File: config.mk
export PLATFORM = asap7
export DESIGN_NAME = i2c_target_responder
export DESIGN_NICKNAME = d
export VERILOG_FILES = /design/src/rtl/i2c_target_responder.sv
export SDC_FILE = /design/constraint.sdc
export NUM_CORES = 1
export LEC_CHECK = 0
export ABC_AREA = 1
export ABC_CLOCK_PERIOD_IN_PS = 267
export BUFFER_PORTS_ARGS = -buffer_cell BUFx4_ASAP7_75t_R
export CAP_MARGIN = 20
export CORE_MARGIN = 1.5
export CORE_UTILIZATION = 35
export CORNER = TC
export CTS_CLUSTER_SIZE = 14
export DETAILED_ROUTE_END_ITERATION = 6
export GPL_ROUTABILITY_DRIVEN = 0
export PLACE_DENSITY_LB_ADDON = 0.3
export SLEW_MARGIN = 20
export SYNTH_ARGS = -nofsm -noshare
export SYNTH_HDL_FRONTEND = slang
export SYNTH_SLANG_ARGS = --single-unit
export TNS_END_PERCENT = 100
File: constraint.sdc
# times in ps, capacitances in fF
create_clock -name CLK_1MHZ -period 267 [get_ports CLK_1MHZ]
set_input_delay 53.4 -clock CLK_1MHZ [delete_from_list [all_inputs] [get_ports CLK_1MHZ]]
set_output_delay 53.4 -clock CLK_1MHZ [all_outputs]
set_load 0.5 [all_outputs]
File: src/rtl/i2c_target_responder.sv
// I2C target answering TARGET_ADDR. It serves a coherent snapshot of REG_DATA
// on reads and reports master writes as byte strobes.
// Ports: CLK_1MHZ/RESET (sync, active-high); SCL_IN/SDA_IN (async bus pins);
// SDA_DRIVE_LOW (1 = pull SDA low); REG_DATA (byte i at [8i+7:8i]);
// WR_DATA/WR_PTR/WR_STROBE (write report); BUSY (matched START until STOP).
module i2c_target_responder #(
    parameter logic [6:0] TARGET_ADDR = 7'h2A,
    parameter int         NUM_BYTES   = 10,
    parameter int         PTR_W       = 4
) (
    input  logic                   CLK_1MHZ,
    input  logic                   RESET,
    input  logic                   SCL_IN,
    input  logic                   SDA_IN,
    output logic                   SDA_DRIVE_LOW,
    input  logic [8*NUM_BYTES-1:0] REG_DATA,
    output logic [7:0]             WR_DATA,
    output logic [PTR_W-1:0]       WR_PTR,
    output logic                   WR_STROBE,
    output logic                   BUSY
);

    typedef enum logic [2:0] {
        S_IDLE,
        S_ADDR,
        S_ADDR_ACK,
        S_WR_BYTE,
        S_WR_ACK,
        S_RD_BYTE,
        S_RD_ACK
    } state_e;

    localparam logic [PTR_W-1:0] LAST_PTR = PTR_W'(NUM_BYTES - 1);

    function automatic logic [7:0] byte_sel(
        input logic [8*NUM_BYTES-1:0] v,
        input logic [PTR_W-1:0]       p
    );
        logic [7:0] r;
        r = 8'h00;
        for (int i = 0; i < NUM_BYTES; i++) begin
            if (p == PTR_W'(i)) begin
                r = v[8*i +: 8];
            end
        end
        return r;
    endfunction

    // Out-of-range pointer values written by the master wrap to 0.
    function automatic logic [PTR_W-1:0] load_ptr(input logic [7:0] b);
        logic [PTR_W-1:0] r;
        if (32'(b) >= NUM_BYTES) begin
            r = '0;
        end else begin
            r = b[PTR_W-1:0];
        end
        return r;
    endfunction

    // [0],[1] synchronise; [2] is the previous synced value for edges.
    logic [2:0] scl_sync_q;
    logic [2:0] sda_sync_q;

    state_e                   state_q, state_d;
    logic [2:0]               bit_cnt_q, bit_cnt_d;
    logic [7:0]               shift_q, shift_d;
    logic                     rw_q, rw_d;
    logic [PTR_W-1:0]         ptr_q, ptr_d;
    logic                     first_q, first_d;
    logic                     phase_q, phase_d;
    logic                     drive_q, drive_d;
    logic                     busy_q, busy_d;
    logic [7:0]               wr_data_q, wr_data_d;
    logic [PTR_W-1:0]         wr_ptr_q, wr_ptr_d;
    logic                     strobe_q, strobe_d;
    logic [8*NUM_BYTES-1:0]   shadow_q, shadow_d;

    logic       scl_rise, scl_fall, sda_s;
    logic       start_det, stop_det;
    logic [7:0] rx_byte, load_byte, next_byte;
    logic [PTR_W-1:0] ptr_inc;

    assign sda_s     = sda_sync_q[1];
    assign scl_rise  = scl_sync_q[1] & ~scl_sync_q[2];
    assign scl_fall  = ~scl_sync_q[1] & scl_sync_q[2];
    assign start_det = scl_sync_q[1] & sda_sync_q[2] & ~sda_sync_q[1];
    assign stop_det  = scl_sync_q[1] & ~sda_sync_q[2] & sda_sync_q[1];

    assign rx_byte   = {shift_q[6:0], sda_s};
    assign ptr_inc   = (ptr_q == LAST_PTR) ? '0 : ptr_q + PTR_W'(1);
    assign load_byte = byte_sel(REG_DATA, ptr_q);
    assign next_byte = byte_sel(shadow_q, ptr_inc);

    always_ff @(posedge CLK_1MHZ) begin
        if (RESET) begin
            scl_sync_q <= 3'b111;
            sda_sync_q <= 3'b111;
            state_q    <= S_IDLE;
            bit_cnt_q  <= 3'd0;
            shift_q    <= 8'h00;
            rw_q       <= 1'b0;
            ptr_q      <= '0;
            first_q    <= 1'b0;
            phase_q    <= 1'b0;
            drive_q    <= 1'b0;
            busy_q     <= 1'b0;
            wr_data_q  <= 8'h00;
            wr_ptr_q   <= '0;
            strobe_q   <= 1'b0;
            shadow_q   <= '0;
        end else begin
            scl_sync_q <= {scl_sync_q[1:0], SCL_IN};
            sda_sync_q <= {sda_sync_q[1:0], SDA_IN};
            state_q    <= state_d;
            bit_cnt_q  <= bit_cnt_d;
            shift_q    <= shift_d;
            rw_q       <= rw_d;
            ptr_q      <= ptr_d;
            first_q    <= first_d;
            phase_q    <= phase_d;
            drive_q    <= drive_d;
            busy_q     <= busy_d;
            wr_data_q  <= wr_data_d;
            wr_ptr_q   <= wr_ptr_d;
            strobe_q   <= strobe_d;
            shadow_q   <= shadow_d;
        end
    end

    // phase_q in the ACK states: 0 = waiting for the fall that starts the
    // ACK slot, 1 = inside the slot (or next read byte already loaded).
    always_comb begin
        state_d   = state_q;
        bit_cnt_d = bit_cnt_q;
        shift_d   = shift_q;
        rw_d      = rw_q;
        ptr_d     = ptr_q;
        first_d   = first_q;
        phase_d   = phase_q;
        drive_d   = drive_q;
        busy_d    = busy_q;
        wr_data_d = wr_data_q;
        wr_ptr_d  = wr_ptr_q;
        strobe_d  = 1'b0;
        shadow_d  = shadow_q;

        if (stop_det) begin
            state_d = S_IDLE;
            drive_d = 1'b0;
            busy_d  = 1'b0;
        end else if (start_det) begin
            state_d   = S_ADDR;
            bit_cnt_d = 3'd0;
            drive_d   = 1'b0;
        end else begin
            unique case (state_q)
                S_IDLE: begin
                end
                S_ADDR: begin
                    if (scl_rise) begin
                        shift_d   = rx_byte;
                        bit_cnt_d = bit_cnt_q + 3'd1;
                        if (bit_cnt_q == 3'd7) begin
                            if (rx_byte[7:1] == TARGET_ADDR) begin
                                state_d = S_ADDR_ACK;
                                busy_d  = 1'b1;
                                rw_d    = rx_byte[0];
                                phase_d = 1'b0;
                            end else begin
                                state_d = S_IDLE;
                            end
                        end
                    end
                end
                S_ADDR_ACK: begin
                    if (scl_fall) begin
                        if (!phase_q) begin
                            drive_d = 1'b1;
                            phase_d = 1'b1;
                        end else if (!rw_q) begin
                            drive_d   = 1'b0;
                            state_d   = S_WR_BYTE;
                            bit_cnt_d = 3'd0;
                            first_d   = 1'b1;
                        end else begin
                            shadow_d  = REG_DATA;
                            shift_d   = load_byte;
                            drive_d   = ~load_byte[7];
                            bit_cnt_d = 3'd0;
                            state_d   = S_RD_BYTE;
                        end
                    end
                end
                S_WR_BYTE: begin
                    if (scl_rise) begin
                        shift_d   = rx_byte;
                        bit_cnt_d = bit_cnt_q + 3'd1;
                        if (bit_cnt_q == 3'd7) begin
                            state_d = S_WR_ACK;
                            phase_d = 1'b0;
                            first_d = 1'b0;
                            if (first_q) begin
                                ptr_d = load_ptr(rx_byte);
                            end else begin
                                wr_data_d = rx_byte;
                                wr_ptr_d  = ptr_q;
                                strobe_d  = 1'b1;
                                ptr_d     = ptr_inc;
                            end
                        end
                    end
                end
                S_WR_ACK: begin
                    if (scl_fall) begin
                        if (!phase_q) begin
                            drive_d = 1'b1;
                            phase_d = 1'b1;
                        end else begin
                            drive_d   = 1'b0;
                            state_d   = S_WR_BYTE;
                            bit_cnt_d = 3'd0;
                        end
                    end
                end
                S_RD_BYTE: begin
                    if (scl_fall) begin
                        if (bit_cnt_q == 3'd7) begin
                            drive_d = 1'b0;
                            state_d = S_RD_ACK;
                            phase_d = 1'b0;
                        end else begin
                            shift_d   = {shift_q[6:0], 1'b0};
                            drive_d   = ~shift_q[6];
                            bit_cnt_d = bit_cnt_q + 3'd1;
                        end
                    end
                end
                S_RD_ACK: begin
                    if (scl_rise && !phase_q) begin
                        if (!sda_s) begin
                            ptr_d   = ptr_inc;
                            shift_d = next_byte;
                            phase_d = 1'b1;
                        end else begin
                            state_d = S_IDLE;
                            drive_d = 1'b0;
                        end
                    end else if (scl_fall && phase_q) begin
                        drive_d   = ~shift_q[7];
                        bit_cnt_d = 3'd0;
                        state_d   = S_RD_BYTE;
                    end
                end
                default: begin
                    state_d = S_IDLE;
                    drive_d = 1'b0;
                end
            endcase
        end
    end

    assign SDA_DRIVE_LOW = drive_q;
    assign WR_DATA       = wr_data_q;
    assign WR_PTR        = wr_ptr_q;
    assign WR_STROBE     = strobe_q;
    assign BUSY          = busy_q;

endmodule

==> results of run 1 <==
-- through the flow --
stage	hold WS (ps)	utilization, %	setup WS [ps]	instances	total power, mW
finish	5.96	50.6	-29.6	1316	1.33
global route	0.410	50.6	-38.4	1316	1.35
CTS	4.05	49.1	-26.5	1306	1.33
detailed placement	46.0	43.0	-38.8	1209	0.646
global placement	46.3	43.0	-34.4	1209	0.646
floorplan	45.7	-	-16.5	901	0.594
-- flip-flops by register name, summed over array words and instances, names as in the netlist, 3 cells and up --
| register | flops |
|---|---|
| WR_DATA | 8 |
| bit_cnt_q | 3 |
| sda_sync_q | 3 |
| scl_sync_q | 3 |
| ptr_q | 4 |
| shift_q | 8 |
| state_q | 3 |
| shadow_q | 80 |
| WR_PTR | 4 |
-- final cells by class --
type                       instances  area share (%)
timing repair buffer             305            22.9
clock inverter                    12            1.54
multi-input combinational        614            44.1
tap                              130            2.40
inverter                         113            3.49
sequential                       122            22.6
clock buffer                      20            2.97
-- worst paths after layout --
| kind | to | cells past startpoint | slack, ps | startpoint |
|---|---|---|---|---|
| max | shift_q[0] | 11 | -30 | ptr_q[2] |
| min | shadow_q[29] | 2 | 6 | REG_DATA[29] |
| max reg2reg | shift_q[0] | 11 | -30 | ptr_q[2] |
| min reg2reg | sda_sync_q[1] | 1 | 46 | sda_sync_q[0] |
-- logic make-up after synthesis --
family | Yosys count
compound gates | 238
simple gates | 374
buf+inv | 166
flops | 122
xor+xnor | 1
-- per-layer routing --
layer  vias to the layer above  GRT usage (%)  share of wire (%)
M1                        3580              -                  -
M2                        5037           21.0                 39
M3                         550           18.4                 50
M4                          85           2.22                8.5
M5                           0           2.21                3.0
M6                           0              0                  0
M7                           -              0                  0
-- report_power, final --
group | switching [mW] | leakage (nW) | total (mW) | internal [mW]
Clock | 0.292 | 8.94 | 0.698 | 0.406
Combinational | 0.0415 | 167 | 0.0883 | 0.0466
Sequential | 0.000932 | 26.8 | 0.544 | 0.543
Total | 0.335 | 203 | 1.33 | 0.995
-- worst max-delay path: cells and delay by family, from the launching register on --
family / cells / cell delay (ps)
AO/OA/AOI/OAI: 4 / 60
buffers and inverters: 3 / 67
flip-flops: 1 / 74
AND/OR/NAND/NOR: 4 / 72
-- layout by cell type, fill, tap and decap left out, drive strengths merged --
| cell | n |
|---|---|
| BUF | 325 |
| NAND2 | 161 |
| DFFHQN | 122 |
| INV | 120 |
| OA211 | 93 |
| NOR2 | 81 |
| OR3 | 40 |
| AOI21 | 33 |
| NAND3 | 30 |
| AO21 | 30 |
| AND3 | 28 |
| AOI22 | 27 |
| OAI21 | 27 |
| AND2 | 17 |
| OA21 | 13 |
| NOR3 | 12 |
| AO22 | 8 |
| CKINVDC | 5 |
| AOI211 | 4 |
| OR2 | 3 |
| OAI22 | 3 |
| OR4 | 2 |
| XOR2 | 1 |
| AND4 | 1 |
-- repair_timing --
action	CTS	global route
gates resized for setup	98	68
pin swaps	53	50
endpoints found under the hold margin	2	3
setup buffers	42	12
gates cloned	21	3
hold buffers	2	3
endpoints found under the setup margin	113	113
==> impl_results.md, run 1 <==
* Cell Area, Placed at 134 um2
* Port Buffer Count at 98
* 1st-pass router iterations at 3
* Power density cells at 8430 nW/um2
* Adder-Cell Fraction of Synth Area at 0%
* Crit path DAT at 364 ps
* Syn Inst Count at 901
* Die Area at 433 um2
* Io pins at approximately 100
* Synth area leader: DFFHQNx1
* Clk buf depth at 2
* DRC Markers at 0
* Nets@finish at between 1000 and 1500
* DRT M2 WL at 1.27 mm
* H-tree depth at 4
* Critical path's slowest cell: DFFHQNx2
* Setup violations, final at 109
* Area Overhead vs Synth at 42.1%
* Ys async rst share at 0%
* Final Critical Period at 297 ps
* Die Y at 20.8 um
* RSZ-0062 raised after global routing: yes
* M3 wire length at 1.62 mm
* Synth top area share at 32.1%
* Status: complete, but fails checks
* Area of the multi-input gates at 69.6 um2
* Setup slack after layout at -29.6 ps
* Total track usage at 9.07%
* Clock root cell: BUFx4
* Initial Util at 35.6%
* N_diodes at 0
* Core footprint at between 300 and 400 um2
* Synth Warn # at 1
* Clk_skew at approximately 6.4 ps
* Largest family of logic cells by synthesized area: simple AND/OR/NAND/NOR gates
* Row count at 65
* Fin Setup TNS at -1782 ps
* Inserted Clock Buffers at 17
* Post-synth top cells: NAND2x1, DFFHQNx1, INVx1
* Routed Antenna Nets at 0
* Clock latency on the worst-skew pair at 87 ps
* CTS Sinks at 122
* Syn_nets at 985
* Cells along the critical path: INVx3 > NAND2x2 > BUFx6f > NOR2x2 > BUFx6f > AOI22x1 > NAND2x1 > NOR2x1 > AOI21x1 > OAI21x1 > AOI21x1
* Filler cells at ~1500
* Clock transition at path regs at 18 ps
* Hold WC Path Type: in -> reg
* Startpoint types: flop
* Simple-gate share of the synthesized area at 33.5%
* Total gr overflow at 0
* Top FF cell, synth: DFFHQNx1
* Number of global-route vias before repair at ~8500
* Leak at 203 nW
* Vias per cell at 7.03
* Final period util at 111%
* Xor/xnor share of the synthesized area at 0.145%
* Fmax achieved at 3370 MHz
* Sequential-to-total area share from yosys stat at 32.1%
* Post-synthesis cell type count at 35
* Syn Area/Cell at between 0.1 and 0.15 um2
* Critical path's largest stage delay at 74 ps
* Post-synthesis compound-gate area fraction at 25.2%
* Number of synthesized register bits at between 100 and 150
* Global-route wire length before repair at just under 5 mm
* Share of cells above drive strength 1 at between 40% and 50%
* Die W at 20.8 um
* Routed wl M4 at roughly 280 um
* Max Slew Vio Count at 0
* Setup crit end kind: flop
* Fin. Hold Viols at 0
* Area contributors post-synth: DFFHQNx1, NAND2x1, OA211x2
* Routed vias at 9252
* Most numerous cell in the Yosys netlist: NAND2x1
* Worst EP required at 335 ps
* Failing checks: negative setup slack
* Slew HR at 66.8%
* Final instance area at 158 um2
* Max VDD drop at about 5200 uV
* Critical Setup Path Class: reg -> reg
* Max-cap viol count at 0
* Pin count of the biggest net entering global routing at 33
* Routed WL per cell at 2.48 um
* CTS tree: done
* Final HPWL DP at 2.34 mm
* Total routed wirelength at 3.27 mm
* Initial drt markers at 103
* Tightest Pin Transition at 106 ps
* Sequential cell area at roughly 36 um2
* Worst-path fanout max at 6
* Synthesized area at 111 um2
(Power assumes the default switching activity.)
==> inputs of run 2 (changes only) <==
--- a/config.mk
+++ b/config.mk
@@ -9,7 +9,7 @@
 export ABC_CLOCK_PERIOD_IN_PS = 267
 export BUFFER_PORTS_ARGS = -buffer_cell BUFx4_ASAP7_75t_R
 export CAP_MARGIN = 20
-export CORE_MARGIN = 1.5
+export CORE_MARGIN = 3
 export CORE_UTILIZATION = 35
 export CORNER = TC
 export CTS_CLUSTER_SIZE = 14
==> impl_results.md, run 2 (synthesis gave the netlist of run 1 again) <==
* 1st-pass router iterations at 4
* Clock transition at path regs at 17 ps
* Worst-path fanout max at 7
* Setup slack after layout at -26.2 ps
* Clk buf depth at 2
* Status: complete, but fails checks
* Critical R2R Launch: ptr_q[2]
* Final HPWL DP at 2.48 mm
* Total track usage at ~7.0%
* Startpoint types: flop
* H-tree depth at 4
* Clock latency on the worst-skew pair at 88 ps
* Max-cap viol count at 0
* Inserted Clock Buffers at 17
* Fin util at 49.5%
* Number of global-route vias before repair at between 8000 and 9000
* Max VDD drop at about 3800 uV
* Crit path DAT at 371 ps
* Worst EP required at 345 ps
* Final Power at 1.28 mW
* M4 Use GR at 2.51%
* Fin Setup TNS at -1769 ps
* Die W at 23.8 um
* Power density cells at 8320 nW/um2
* Final period util at 110%
* Final Critical Period at 293 ps
* Die Area at 567 um2
* Total gr overflow at 0
* Initial Util at 35.6%
* Fmax achieved at 3410 MHz
* Clk_skew at 8.64 ps
* Setup violations, final at between 100 and 150
* Tightest Pin Transition at 80.4 ps
* M2 Usage GRT at 15.0%
* Grt peak-use layer: M2
* Most frequent cells in the layout: DFFHQNx1, NAND2x1, BUFx3
* Nets@finish at 1258
* Hold Crit Endpoint: shadow_q[68]
* Port Buffer Count at 98
* Max reg flops at 80
* R2r setup slk at -26 ps
* Area Overhead vs Synth at 39.2%
* Slew HR at 74.9%
* Vias per cell at roughly 7
* Pin count of the biggest net entering global routing at 47
* Clock root cell: BUFx4
* Die Y at 23.8 um
* DRC Markers at 0
* Leak at approximately 200 nW
* Hold WC Path Type: in -> reg
* Share of cells above drive strength 1 at 47.3%
* RSZ-0062 raised after global routing: yes
* Row count at 65
* Io pins at just under 100
* CTS tree: done
* Global-route wire length before repair at between 4 and 5 mm
* Most flops, register: shadow_q
* Worst Reg-to-Reg Cells at 9
* Failing checks: negative setup slack
* Global Route M3 Usage at 13.6%
* Min-delay src: REG_DATA[68]
* N_diodes at 0
* Critical Setup Path Class: reg -> reg
* Initial drt markers at 189
* Routed Antenna Nets at 0
* Hold Path Cell Cnt at 2
* Core footprint at 312 um2
* CTS Sinks at roughly 120
* R2R Path End: shift_q[3]
* Total routed wirelength at 3.40 mm
* Fin. Hold Viols at 0
* Routed vias at 9249
* Max Slew Vio Count at 0
* WHS at roughly 5 ps
* Setup crit end kind: flop
* Routed WL per cell at 2.58 um
## run 2: cell types whose count changed in the layout (fill, tap and decap cells not counted), sizes merged
cell	delta
BUF	+1
INV	+4
CKINVDC	-4
## run 2: per-stage QoR
step                      worst slack [ps]  cell area [um2]  instances
after floorplan                      -16.5              112        901
after global placement               -30.0              133       1199
after detailed placement             -34.1              133       1199
after CTS                            -23.4              148       1278
after global routing                 -32.8              154       1317
final                                -26.2              154       1317
## run 2: layer usage
| layer | vias to the layer above | wire [um] |
|---|---|---|
| M3 | 524 | 1610 |
| M5 | 0 | 196 |
| M4 | 88 | 337 |
| M7 | - | 0 |
| M2 | 5055 | 1250 |
| M1 | 3582 | - |
| M6 | 0 | 0 |
## run 2: cell type report
cell class / instances / area [um2]
Tap cell: 130 / 3.79
Timing Repair Buffer: 306 / 35.2
Inverter: 113 / 5.51
Sequential cell: 122 / 35.6
Clock inverter: 12 / 1.46
Fill cell: 1576 / 157
Multi-Input combinational cell: 614 / 68.5
Clock buffer: 20 / 4.36
## run 2: worst max path at each step
stage	depth (start not counted)	startpoint	slack [ps]	endpoint
after floorplan	13	state_q[0]	-17	shift_q[0]
after CTS	10	state_q[1]	-23	shift_q[5]
final	9	ptr_q[2]	-26	shift_q[3]
after detailed placement	10	ptr_q[2]	-34	shift_q[0]
after global placement	10	ptr_q[2]	-30	shift_q[0]
after global routing	11	state_q[1]	-33	shift_q[0]
## run 2: critical path: stages (launching register included)
cell and delay, ps:
DFFHQNx2 73, INVx3 15, NAND2x2 32, NOR2x2 32
BUFx6f 29, AOI22x1 19, AND3x2 35, NAND2x1 12
NAND3x1 19, AOI21x1 11
## run 2: report_power, final
group | leakage, nW | internal (mW) | switching [mW] | total, mW
Clock | 8.16 | 0.371 | 0.279 | 0.650
Sequential | 26.9 | 0.543 | 0.000881 | 0.544
Combinational | 161 | 0.0481 | 0.0420 | 0.0903
Total | 196 | 0.962 | 0.322 | 1.28
## run 2: repair_timing
| action | 4_1_cts | 5_1_grt |
|---|---|---|
| gates cloned | 17 | 7 |
| pin swaps | 26 | 55 |
| setup buffers | 28 | 31 |
| hold endpoints to repair | 6 | 13 |
| gates resized for setup | 62 | 83 |
| setup endpoints to repair | 113 | 114 |
| hold buffers | 3 | 13 |
==> inputs of run 3 (changes only) <==
--- a/config.mk
+++ b/config.mk
@@ -6,10 +6,9 @@
 export NUM_CORES = 1
 export LEC_CHECK = 0
 export ABC_AREA = 1
-export ABC_CLOCK_PERIOD_IN_PS = 267
+export ABC_CLOCK_PERIOD_IN_PS = 300
 export BUFFER_PORTS_ARGS = -buffer_cell BUFx4_ASAP7_75t_R
 export CAP_MARGIN = 20
-export CORE_MARGIN = 3
 export CORE_UTILIZATION = 35
 export CORNER = TC
 export CTS_CLUSTER_SIZE = 14
==> constraint.sdc (replaced) <==
# times in ps, capacitances in fF
create_clock -name CLK_1MHZ -period 300 [get_ports CLK_1MHZ]
set_input_delay 60 -clock CLK_1MHZ [delete_from_list [all_inputs] [get_ports CLK_1MHZ]]
set_output_delay 60 -clock CLK_1MHZ [all_outputs]
set_load 0.5 [all_outputs]
==> impl_results.md, run 3 (synthesis gave the netlist of run 1 again) <==
* Status: completed
* Sw Pwr at 0.290 mW
* Max reg flops at 80
* CTS tree: done
* Seq pwr share at 43.2%
* Port Buffer Count at 98
* Total routed wirelength at slightly below 3 mm
* Most flops, register: shadow_q
* DRC Markers at 0
* Final instance area at ~140 um2
* Worst EP required at 376 ps
* R2R Path End: shift_q[1]
* RSZ-0062 raised after global routing: yes
* Most frequent cells in the layout: NAND2x1, DFFHQNx1, BUFx4
* Critical path's slowest cell: DFFHQNx2
* Critical path's largest stage delay at 80 ps
* Final Power at ~1.1 mW
* Critical R2R Launch: state_q[1]
* Tightest Pin Transition at 109 ps
* Routed vias at 8724
* Worst Path Buf+Inv at 1
* Share of cells above drive strength 1 at 38.8%
* Max VDD drop at between 3000 and 4000 uV
* Gate power share at 6.5%
* Crit-path leading delay family: simple AND/OR/NAND/NOR gates
* Total gr overflow at 0
* Number of global-route vias before repair at 7831
* Setup violations, final at 0
* Crit path from: state_q[1]
* Core footprint at slightly above 300 um2
* CP dominant cell by count: NOR2x1
* Clock latency on the worst-skew pair at ~90 ps
* Final HPWL DP at 2.18 mm
* Clk buf depth at 2
* Crit path DAT at 375 ps
* Total track usage at 8.78%
* Inserted Clock Buffers at 17
* Crit path to: shift_q[1]
* M4 Use GR at 2.31%
* M2 Usage GRT at 20.6%
* CTS Sinks at 122
* Grt peak-use layer: M2
* Max-cap viol count at 0
* Io pins at 99
* Die Area at between 300 and 400 um2
* Setup crit end kind: flop
* Pin count of the biggest net entering global routing at 57
* Fmax achieved at about 3300 MHz
* Clock power share at 50.4%
* Worst Reg-to-Reg Cells at 9
* Filler cells at 1601
* Worst-path fanout max at 7
* Clock root cell: BUFx4
* Area Overhead vs Synth at 26.6%
* R2r setup slk at ~1.3 ps
* Stages on worst setup path at 9
* Global-route wire length before repair at 4.24 mm
* Most common cell after layout, fill and taps aside: NAND2x1
* H-tree depth at 4
* Fin. Hold Viols at 0
* Sw Ratio at 25.9%
* Nets@finish at between 1000 and 1500
* Initial drt markers at 200
* Routed Antenna Nets at 0
* Slew HR at between 60% and 70%
* Clock transition at path regs at between 15 and 20 ps
* 1st-pass router iterations at 3
* Clk_skew at ~9.7 ps
* Initial Util at a little over a third
* Global Route M3 Usage at ~18%
* Internal power at 0.830 mW
* Final Critical Period at 299 ps
* Critical Setup Path Class: reg -> reg
* Power density cells at 7970 nW/um2
* Leak at between 150 and 200 nW
* Max Slew Vio Count at 0
* Vias per cell at 7.12
* Cells along the critical path: INVx3 > AND3x2 > NOR2x1 > OAI21x1 > NOR2x2 > NAND2x2 > NOR2x1 > NAND3x1 > AOI21x1
* Cell Area, Placed at 127 um2
* Die W at 19.8 um
* Final period util at 99.6%
* Row count at 65
* Hold WC Path Type: in -> reg
* Routed WL per cell at 2.38 um
* Startpoint types: flop
* Die Y at 19.8 um
* N_diodes at 0
run 3: timing repair:
action	4_1_cts	5_1_grt
setup buffers	3	34
gates resized for setup	6	35
pin swaps	4	14
hold endpoints to repair	0	2
cloned	1	8
hold buffers	0	2
endpoints found under the setup margin	15	100
run 3: how the worst min path moves through the flow:
stage	startpoint	cells past startpoint	slack [ps]	endpoint
finish	REG_DATA[1]	2	10	shadow_q[1]
global route	REG_DATA[37]	2	6	shadow_q[37]
CTS	SCL_IN	2	3	scl_sync_q[0]
detailed placement	scl_sync_q[0]	1	46	scl_sync_q[1]
global placement	scl_sync_q[0]	1	46	scl_sync_q[1]
floorplan	scl_sync_q[0]	1	46	scl_sync_q[1]
run 3: metal layers:
layer / vias up / wire (um)
M7: - / 0
M6: 0 / 0
M5: 0 / 73
M4: 74 / 240
M3: 466 / 1440
M2: 4785 / 1160
M1: 3399 / -
run 3: metrics by stage:
step	utilization [%]	hold WS [ps]	worst slack [ps]	std cells	setup TNS [ps]
floorplan	-	45.7	5.27	901	0
global placement	40.8	46.3	-12.5	1145	-42.7
detailed placement	40.8	46.3	-11.1	1145	-58.6
CTS	43.1	2.55	0.718	1181	0
global route	45.1	5.86	-6.73	1225	-105
finish	45.1	10.1	1.27	1225	0
run 3: final cells by class:
cell class              instances  area [um2]  area share, %
multi-input cells             614        66.0           47.0
flip-flops and latches        122        35.6           25.4
repair buffers                214        23.1           16.5
inverters                     113        5.38           3.83
clock buffers                  19        4.01           2.85
well taps                     130        3.79           2.70
clock inverters                13        2.49           1.77
run 3: power groups by stage:
stage | registers, mW | logic, mW | clock network (mW)
floorplan | 0.500 | 0.0285 | 0
global placement | 0.500 | 0.0710 | 0
detailed placement | 0.500 | 0.0709 | 0
CTS | 0.484 | 0.0714 | 0.569
global route | 0.483 | 0.0755 | 0.584
finish | 0.484 | 0.0725 | 0.564
run 3: worst reg2reg max path: cells and delay by family, from the launching register on:
family / cells / stage delay (ps)
AND/OR/NAND/NOR: 6 / 156
flip-flops: 1 / 80
AO/OA/AOI/OAI: 2 / 34
buffers and inverters: 1 / 22
